File: src/rtl/memdata_pkg.sv
// Shared definitions for the data-memory block-copy engine: memory geometry and FSM states.
package memdata_pkg;

    localparam int MEM_AW = 9;
    localparam int MEM_DW = 16;

    typedef enum logic [1:0] {
        ST_IDLE  = 2'd0,
        ST_READ  = 2'd1,
        ST_WRITE = 2'd2,
        ST_DONE  = 2'd3
    } state_e;

endpackage

File: src/rtl/memdata_dma.sv
// Block-copy DMA master for the data memory (forward copy, READ/WRITE alternating per word).
// Optional MEMDATA_DMA_FILL_EN adds a fill mode that writes a constant word with no reads.
module memdata_dma
    import memdata_pkg::*;
#(
    parameter int AW = MEM_AW,
    parameter int DW = MEM_DW,
    parameter int LW = AW + 1
) (
    input  logic          clk,
    input  logic          reset_n,
    input  logic          start,
    input  logic [AW-1:0] src_addr,
    input  logic [AW-1:0] dst_addr,
    input  logic [LW-1:0] length,
`ifdef MEMDATA_DMA_FILL_EN
    input  logic          fill_mode,
    input  logic [DW-1:0] fill_value,
`endif
    output logic          busy,
    output logic          done,
    output logic          mem_we,
    output logic [AW-1:0] mem_address,
    output logic [DW-1:0] mem_wdata,
    input  logic [DW-1:0] mem_rdata
);

    state_e        state_q, state_d;
    logic [AW-1:0] src_q, src_d;
    logic [AW-1:0] dst_q, dst_d;
    logic [LW-1:0] count_q, count_d;
    logic [DW-1:0] hold_q, hold_d;
    logic          fill_q, fill_d;
    logic [DW-1:0] fillv_q, fillv_d;
    logic          fill_mode_s;
    logic [DW-1:0] fill_value_s;

`ifdef MEMDATA_DMA_FILL_EN
    assign fill_mode_s  = fill_mode;
    assign fill_value_s = fill_value;
`else
    assign fill_mode_s  = 1'b0;
    assign fill_value_s = {DW{1'b0}};
`endif

    // State and datapath registers
    always_ff @(posedge clk or negedge reset_n) begin
        if (!reset_n) begin
            state_q <= ST_IDLE;
            src_q   <= {AW{1'b0}};
            dst_q   <= {AW{1'b0}};
            count_q <= {LW{1'b0}};
            hold_q  <= {DW{1'b0}};
            fill_q  <= 1'b0;
            fillv_q <= {DW{1'b0}};
        end else begin
            state_q <= state_d;
            src_q   <= src_d;
            dst_q   <= dst_d;
            count_q <= count_d;
            hold_q  <= hold_d;
            fill_q  <= fill_d;
            fillv_q <= fillv_d;
        end
    end

    // Next-state and datapath update
    always_comb begin
        state_d = state_q;
        src_d   = src_q;
        dst_d   = dst_q;
        count_d = count_q;
        hold_d  = hold_q;
        fill_d  = fill_q;
        fillv_d = fillv_q;
        case (state_q)
            ST_IDLE: begin
                if (start) begin
                    src_d   = src_addr;
                    dst_d   = dst_addr;
                    count_d = length;
                    fill_d  = fill_mode_s;
                    fillv_d = fill_value_s;
                    if (length == {LW{1'b0}}) begin
                        state_d = ST_DONE;
                    end else if (fill_mode_s) begin
                        state_d = ST_WRITE;
                    end else begin
                        state_d = ST_READ;
                    end
                end else begin
                    state_d = ST_IDLE;
                end
            end
            ST_READ: begin
                hold_d  = mem_rdata;
                state_d = ST_WRITE;
            end
            ST_WRITE: begin
                // Addresses wrap modulo 2^AW by construction
                src_d   = src_q + AW'(1);
                dst_d   = dst_q + AW'(1);
                count_d = count_q - LW'(1);
                if (count_q == LW'(1)) begin
                    state_d = ST_DONE;
                end else if (fill_q) begin
                    state_d = ST_WRITE;
                end else begin
                    state_d = ST_READ;
                end
            end
            ST_DONE: begin
                state_d = ST_IDLE;
            end
            default: begin
                state_d = ST_IDLE;
            end
        endcase
    end

    // Output decode from registered state only; no path from start
    always_comb begin
        busy        = 1'b0;
        done        = 1'b0;
        mem_we      = 1'b0;
        mem_address = {AW{1'b0}};
        mem_wdata   = {DW{1'b0}};
        case (state_q)
            ST_IDLE: begin
                busy = 1'b0;
            end
            ST_READ: begin
                busy        = 1'b1;
                mem_address = src_q;
            end
            ST_WRITE: begin
                busy        = 1'b1;
                mem_we      = 1'b1;
                mem_address = dst_q;
                mem_wdata   = fill_q ? fillv_q : hold_q;
            end
            ST_DONE: begin
                busy = 1'b1;
                done = 1'b1;
            end
            default: begin
                busy = 1'b0;
            end
        endcase
    end

endmodule
File: config.mk
export PLATFORM = ihp-sg13g2
export DESIGN_NAME = memdata_dma
export DESIGN_NICKNAME = d
export VERILOG_FILES = /design/src/rtl/memdata_pkg.sv /design/src/rtl/memdata_dma.sv
export SDC_FILE = /design/constraint.sdc
export NUM_CORES = 1
export LEC_CHECK = 0
export BUFFER_PORTS_ARGS = -buffer_cell sg13g2_buf_2
export CORE_UTILIZATION = 26
export CTS_CLUSTER_SIZE = 4
export DETAILED_ROUTE_END_ITERATION = 8
export PLACE_DENSITY = 0.55
export SYNTH_ARGS = -nofsm -noshare
export SYNTH_HDL_FRONTEND = slang
export SYNTH_SLANG_ARGS = --single-unit
File: constraint.sdc
create_clock -name clk -period 1.1 [get_ports clk]
set_clock_uncertainty 0.15 [all_clocks]
set_input_delay 0.22 -clock clk [delete_from_list [all_inputs] [get_ports clk]]
set_output_delay 0.22 -clock clk [all_outputs]
set_load 0.005 [all_outputs]
# Word-level counts from Yosys, hierarchy flattened
# Index checks and enable logic that the tools add are counted.
dict set report classes {
  addsub 3
  multipliers 0
  n_div 0
  magnitude_cmp 0
  n_eq_ne 5
  shifts 0
  mux 15
  n_bitwise 0
  reduce_logical 5
}
# op count
set op_table {}
lappend op_table {{9-bit one-hot mux with 2 select lines} 3}
lappend op_table {{10-bit one-hot mux with 2 select lines} 1}
lappend op_table {{9-bit by 1-bit adder with 9-bit output (second input constant)} 2}
lappend op_table {{9-bit 2-to-1 mux} 2}
lappend op_table {{16-bit 2-to-1 mux} 1}
lappend op_table {{10-bit by 1-bit equality test with 1-bit output (second input constant)} 1}
lappend op_table {{10-bit logical NOT} 1}
lappend op_table {{10-bit 2-to-1 mux} 1}
lappend op_table {{10-bit by 1-bit subtractor with 10-bit output (second input constant)} 1}
lappend op_table {{2-bit one-hot mux with 4 select lines} 1}
lappend op_table {{2-bit 2-to-1 mux} 3}
lappend op_table {{2-bit equality test (second input constant)} 2}
lappend op_table {{3-bit OR reduction} 1}
lappend op_table {{2-bit by 1-bit equality test with 1-bit output (second input constant)} 1}
lappend op_table {{2-bit logical NOT} 1}
lappend op_table {{1-bit 2-to-1 mux} 2}
lappend op_table {{2-bit inequality test (second input constant)} 1}
lappend op_table {{1-bit one-hot mux with 2 select lines} 1}
lappend op_table {{2-bit AND reduction} 1}
lappend op_table {{2-bit nonzero test} 1}
dict set report word_totals {
  regBits 46
  latchBits 0
  mem_bits_rw 0
  rom_bits 0
  in_bits 47
  output_inout_bits 28
  wordCells 33
  mem_count 0
}

# Logic depth before layout (Yosys ltp)
# Gate-level depths: netlist of run 1.
dict set report logic_depth {
  word_depth 4
  ltp_mapped 8
}

# Least setup slack after synthesis of run 1
# No wires, ideal clock.
dict set report synth_timing {
  kind {register to output}
  from {register state_q[1]}
  to {output port mem_address[7]}
  arrival_ns 0.791
  slack_ns -0.061
  path_stages_with_launch 9
  n_path_buf 4
  path_cell_list {dfrbpq_1 -> buf_8 -> nand2b_1 -> buf_8 -> inv_2 -> buf_4 -> buf_2 -> a22oi_1 -> inv_1}
}
dict set report synth_via {
  elab_chain_cells 2
  elab_cells_between_ends 3
}
# element line
set synth_lines {}
lappend synth_lines {{start, declared} memdata_dma.sv:28} ;# state_e state_q, state_d;
lappend synth_lines {{start signal, assigned} memdata_dma.sv:57} ;# state_q <= state_d;
lappend synth_lines {{2-bit equality test or 2-bit by 1-bit equality test with 1-bit output (tied branches)} memdata_dma.sv:128} ;# case (state_q)
lappend synth_lines {{9-bit one-hot mux with 2 select lines (*)} memdata_dma.sv:128}
lappend synth_lines {{end, declared} memdata_dma.sv:23} ;# output logic [AW-1:0] mem_address,
# Mark *: on every way between the ends. The rest lies on a longest branch, timed or not.

# Final worst setup path of run 1
dict set report layout_timing {
  from {register state_q[0]}
  to {output port mem_wdata[7]}
}
dict set report layout_via {
  elab_chain_cells 2
}
# element line
set layout_lines {}
lappend layout_lines {{2-bit equality test} memdata_dma.sv:128}
lappend layout_lines {{16-bit 2-to-1 mux} memdata_dma.sv:128}
lappend layout_lines {{end, declared} memdata_dma.sv:24} ;# output logic [DW-1:0] mem_wdata,
# Every way passes these cells.

==> impl_metrics.py, run 1 <==
metrics = {
    "timing": {
        "drv_fanout": 0,
        "worst_slack_ns": -0.199,
        "slew_violations": 0,
        "timing.fmax_ghz": 0.770,
        "worst_slew_margin_rel": 0.914,
        "worst_pin_slew_ns": 0.215,
        "hold_ws_ns": 0.0197,
        "period_share": 1.18,
        "rsz0062_at_grt": "yes",
        "setup_viol": 71,
        "finalCriticalPeriod_ns": 1.30,
        "hold_viol": 0,
    },
    "worst_setup_path": {
        "cp-start-kind": "flip-flop",
        "end_kind": "output pin",
        "critical_path_class": "flip-flop to output pin",
        "worst_ep_required_time_ns": 0.73,
        "crit_path_max_fanout": 8,
        "cp_data_arrival_time_ns": 0.93,
    },
    "routing": {
        "routed-via-count": 2819,
        "drcViolationCount": 0,
        "wl_per_cell_um": 26.0,
        "vias_per_cell": 5.82,
        "routed_wirelength_um": 12600,
        "initialDrtViolationCount": 173,
        "ant_nets": 0,
        "drt_first_pass_iters": 4,
    },
    "floorplan": {
        "io_pins": 75,
        "start_util": 0.265,
        "die_area_um2": 30100,
        "row_count": 36,
        "n_tap_cell": 0,
        "die_w_um": 174,
        "core_area_um2": 18800,
        "die_h_um": 174,
    },
    "synthesis": {
        "ys_seq_elements": 46,
        "synth_warnings": 1,
        "synth_top_area_frac": 0.451,
        "synthCells": 321,
        "yosys-top-cells-area": "dfrbpq_1 45%, mux2_1 6.9%, a221oi_1 4.4%",
        "syn-cell-area_um2": 4990,
        "yosys.area.top_type": "dfrbpq_1",
        "avgSynthCellArea_um2": 15.6,
        "seq_area_frac_synth": 0.451,
        "syn-num-nets": 368,
        "ys_types": 30,
    },
    "clock_tree": {
        "path_clk_slew_ns": 0.05,
        "cts_tree": "built",
        "ctsHoldBuffers": 0,
        "insertion_delay_ns": 0.23,
        "clock-root-buffer": "buf_4",
        "cts_buffers": 9,
        "cts_max_level": 3,
        "clkSinkCount": 46,
        "cts_buffer_depth": 2,
    },
    "power": {
        "power.leakage_uw": 0.783,
        "irDropWorstVdd_uv": 15700,
        "p_int_uw": 5640,
        "switching_power_uw": 2370,
        "power.density_nw_per_um2": 1160,
        "seqPwrFrac": 0.467,
        "p_sw_frac": 0.296,
        "p_comb_frac": 0.447,
        "power.total_uw": 8020,
        "p_clk_frac": 0.086,
    },
    "finish": {
        "final_cells": 484,
        "area_growth_pct": 38.4,
        "final_common_cell": "buf_2",
        "final_nets": 531,
        "diodes": 0,
        "drive_gt1_frac": 0.304,
        "final_cell_mix": "90 x buf_2, 54 x buf_1, 44 x dfrbpq_1, 33 x inv_1, 22 x o21ai_1",
    },
    "global_route": {
        "grt_max_degree": 9,
        "grt_antenna_before_repair": 0,
        "grt_remaining_overflow": 0,
        "grt_pass1_vias": 2984,
        "grt_pass1_wl_um": 19300,
        "grt_usage": 0.0549,
    },
    "flow_run": {
        "drv_cap": 0,
    },
    "place": {
        "dp_hpwl_um": 9750,
        "io_buffers": 74,
        "dp_cells": 454,
        "dp_slack_ns": -0.166,
        "gp_congestion": 0.532,
    },
    "worst_hold_path": {
        "worstHoldPathType": "input pin to flip-flop",
    },
    "run_status": {
        "violations": "setup timing",
        "status": "finished with violations",
    },
}
## Yosys cell counts (all sizes together)
cell	number
buf	21
inv	34
and4	2
mux2	19
o21ai	22
a21o	2
nand3b	3
and2	18
a21oi	20
or2	5
nor3	13
nor2	16
nand2	17
nand3	21
nor2b	4
nor4	3
and3	3
a221oi	15
or4	3
dfrbpq	46
nand4	5
a22oi	17
nand2b	11
or3	1
## layout make-up
| cell class | instances | area [µm²] |
|---|---|---|
| inverter | 34 | 198 |
| clock buffer | 9 | 131 |
| timing repair buffer | 173 | 1940 |
| fill | 1248 | 11900 |
| sequential | 46 | 2260 |
| clock inverter | 2 | 10.9 |
| multi-input combinational | 220 | 2370 |
## sequential cells by signal (all words and copies together), names as in the netlist
signal and cells:
count_q 10, dst_q 9, hold_q 16, src_q 9, state_q 2
## worst paths after layout
| kind | cells after the start | slack, ns | end | from |
|---|---|---|---|---|
| worst max-delay path | 6 | -0.20 | mem_wdata[7] | state_q[0] |
| worst min-delay path | 3 | 0.02 | src_q[6] | src_addr[6] |
| worst max register to register | 10 | -0.16 | dst_q[3] | state_q[0] |
| worst min register to register | 1 | 0.17 | hold_q[5] | hold_q[5] |
| max in group asynchronous | 2 | 0.41 | hold_q[7] | reset_n |
| min in group asynchronous | 1 | 0.10 | hold_q[15] | reset_n |
## power groups by stage
stage / registers [µW] / clock network [µW] / logic (µW)
6_report: 3740 / 692 / 3580
5_1_grt: 3810 / 776 / 3940
4_1_cts: 3740 / 716 / 3270
3_5_place_dp: 3770 / 0 / 2970
3_3_place_gp: 3760 / 0 / 2910
2_1_floorplan: 3770 / 0 / 1750
## per-layer routing
layer | up-vias | routed length (µm) | global-route usage | part of all wire
Metal3 | 65 | 5880 | 0.0941 | 0.47
Metal4 | 0 | 385 | 0 | 0.031
Metal5 | - | 0 | 0 | 0
Metal2 | 1253 | 6300 | 0.129 | 0.50
Metal1 | 1501 | - | - | -
## metrics by stage
stage	TNS (ns)	area [µm²]	util
2_1_floorplan	0	5030	-
3_3_place_gp	-2.77	6230	0.331
3_5_place_dp	-3.62	6230	0.331
4_1_cts	-8.85	6660	0.354
5_1_grt	-12.07	6910	0.367
6_report	-7.30	6910	0.367
## kinds of logic (layout without fill, tap and decap cells)
logic type / after synthesis / after routing / share of synthesized area
and+or+nand+nor: 125 / 125 / 0.231
AOI/OAI and AO/OA: 76 / 76 / 0.162
buffers and inverters: 55 / 218 / 0.0861
DFF: 46 / 46 / 0.451
muxes: 19 / 19 / 0.0690
## repair_timing
action	in CTS	in global routing
endpoints found under the setup margin	54	72
pin swaps	3	7
hold endpoints to repair	0	0
setup buffers	11	8
gates resized for setup	32	29
## critical path: stages (launching register included)
cell	delay, ns
dfrbpq_2	0.20
nand2b_2	0.13
inv_4	0.05
buf_16	0.08
buf_16	0.07
and2_1	0.09
buf_2	0.08
Note: power is estimated with default switching activity, not from simulation.
==> run 2: changes to the inputs <==
- PLACE_DENSITY: 0.55 -> 0.53
- RECOVER_POWER: unset -> 25
- clock period: 1.1 -> 1.3 ns (I/O delays scaled with it)
==> run 2 against run 1 <==
  * The flow still finishes with violations (setup timing)
  * Total power decreased by 22%
  * Combinational power shrank 32%
  * Critical path type unchanged
  * Sequential share of layout area up 3.2 points
  * Global-route usage shrank 0.075 points
  * Largest cell class unchanged
  * Highest routed layer unchanged
  * Worst hold slack better by 0.050 ns
  * Non-clock buffer count down 37
  * Critical endpoint is now mem_address[1]
  * Register-to-register slack improved by 0.21 ns
  * Final area decreased by 8.9%
  * Routed wire length shrank 3.4%
  * First-iteration DRC count is the same
  * Clock-buffer cell count unchanged
  * Sequential power decreased by 14%
==> impl_metrics.py, run 2 (synthesis gave the netlist of run 1 again) <==
metrics = {
    "timing": {
        "setup_viol": 23,
        "period_share": 1.02,
        "slew_violations": 0,
        "hold_viol": 0,
        "finalCriticalPeriod_ns": 1.33,
        "worst_pin_slew_ns": 0.252,
        "drv_fanout": 0,
        "worst_slack_ns": -0.0287,
        "rsz0062_at_grt": "yes",
        "timing.fmax_ghz": 0.753,
        "fin_setup_tns_ns": -0.388,
        "worst_slew_margin_rel": 0.899,
        "hold_ws_ns": 0.0699,
    },
    "finish": {
        "area_growth_pct": 26.1,
        "final_common_cell": "buf_2",
        "final_cell_mix": "84 x buf_2, 44 x dfrbpq_1, 41 x buf_1, 33 x inv_1, 22 x o21ai_1",
        "largestRegisters": "hold_q: 16 flops, count_q: 10 flops",
        "drive_gt1_frac": 0.262,
        "largest-register": "hold_q",
        "largest_reg_flops": 16,
        "final_nets": 494,
        "final_cells": 447,
        "final_cell_area_um2": 6300,
        "fill_cells": 1277,
        "diodes": 0,
    },
    "worst_setup_path": {
        "crit_top_cell": "buf_2",
        "end_kind": "output pin",
        "worst_ep_required_time_ns": 0.89,
        "cp_data_arrival_time_ns": 0.92,
        "critical_path_class": "flip-flop to output pin",
        "worstRegToRegCells": 9,
        "cp-start-kind": "flip-flop",
        "crit_path_max_fanout": 4,
        "slowest_stage": "dfrbpq_2",
        "slowest_delay_ns": 0.20,
        "cp_cell_sequence": "buf_2, inv_2, nor2_2, buf_2, a22oi_1, inv_1, buf_2",
    },
    "flow_run": {
        "drv_cap": 0,
    },
    "worst_hold_path": {
        "worstHoldPathCells": 3,
        "worstHoldPathType": "input pin to flip-flop",
    },
    "power": {
        "power.leakage_uw": 0.810,
        "power.total_uw": 6260,
        "irDropWorstVdd_uv": 6860,
        "power.density_nw_per_um2": 995,
    },
    "global_route": {
        "grt_remaining_overflow": 0,
        "grt_pass1_wl_um": 18700,
        "grt_max_degree": 9,
        "grt_usage": 0.0541,
        "grt_antenna_before_repair": 0,
        "grt_pass1_vias": 2856,
    },
    "routing": {
        "vias_per_cell": 6.09,
        "ant_nets": 0,
        "wl_per_cell_um": 27.2,
        "initialDrtViolationCount": 173,
        "drt_first_pass_iters": 4,
        "route.metal3.wl_um": 5840,
        "routed-via-count": 2720,
        "routed_wirelength_um": 12100,
        "drcViolationCount": 0,
        "wl_metal4_um": 162,
        "drt-metal2-wl_um": 6140,
    },
    "floorplan": {
        "start_util": 0.265,
        "io_pins": 75,
        "row_count": 36,
        "core_area_um2": 18800,
        "die_area_um2": 30100,
        "die_h_um": 174,
        "die_w_um": 174,
        "n_tap_cell": 0,
    },
    "clock_tree": {
        "clock-root-buffer": "buf_4",
        "path_clk_slew_ns": 0.05,
        "clkSinkCount": 46,
        "insertion_delay_ns": 0.23,
        "cts_buffers": 9,
        "cts_tree": "built",
        "cts_buffer_depth": 2,
        "cts_max_level": 3,
    },
    "run_status": {
        "status": "finished with violations",
        "violations": "setup timing",
    },
    "place": {
        "gp_congestion": 0.540,
        "io_buffers": 74,
        "placed_area_um2": 5880,
        "dp_cells": 424,
        "dp_hpwl_um": 9550,
    },
}
-- run 2: final timing paths --
path / start / endpoint / slack [ns]
worst max-delay path: state_q[0] / mem_address[1] / -0.03
worst min-delay path: length[9] / count_q[9] / 0.07
worst max register to register: state_q[0] / src_q[5] / 0.05
worst min register to register: hold_q[0] / hold_q[0] / 0.17
max in group asynchronous: reset_n / hold_q[12] / 0.29
min in group asynchronous: reset_n / src_q[4] / 0.18
-- run 2: power by group --
group | switching [µW] | total [µW] | internal [µW]
clock | 323 | 583 | 260
combinational | 1200 | 2450 | 1250
sequential | 354 | 3230 | 2870
total | 1880 | 6260 | 4380
-- run 2: layout make-up --
class                           instances  area (µm²)  area share
Timing Repair Buffer                  136        1370       0.217
Sequential cell                        46        2260       0.358
Clock inverter                          2        10.9     0.00173
Clock buffer                            9         131      0.0207
Multi-Input combinational cell        220        2340       0.371
Inverter                               34         194      0.0308
-- run 2: metrics by stage --
step / worst slack (ns) / utilization
2_1_floorplan: 0.0992 / -
3_3_place_gp: 0.0347 / 0.313
3_5_place_dp: 0.0201 / 0.313
4_1_cts: -0.0759 / 0.330
5_1_grt: -0.110 / 0.335
6_report: -0.0287 / 0.335
-- run 2: timing repair --
action,4_1_cts,5_1_grt
resized for setup,16,16
pin swaps,3,9
hold buffers,0,0
setup buffers,9,4
endpoints found under the setup margin,26,49
-- run 2: worst max-delay path: cells and delay by family, from the launching register on --
family / cells / cell delay [ns]
buffers and inverters: 5 / 0.34
AND/OR/NAND/NOR: 1 / 0.07
flip-flops: 1 / 0.20
AO/OA/AOI/OAI: 1 / 0.07
-- run 2: routing by layer --
metal | GRT usage | share of wire | up-vias
Metal1 | - | - | 1424
Metal2 | 0.128 | 0.51 | 1253
Metal3 | 0.0925 | 0.48 | 43
Metal4 | 0 | 0.013 | 0
Metal5 | 0 | 0 | -
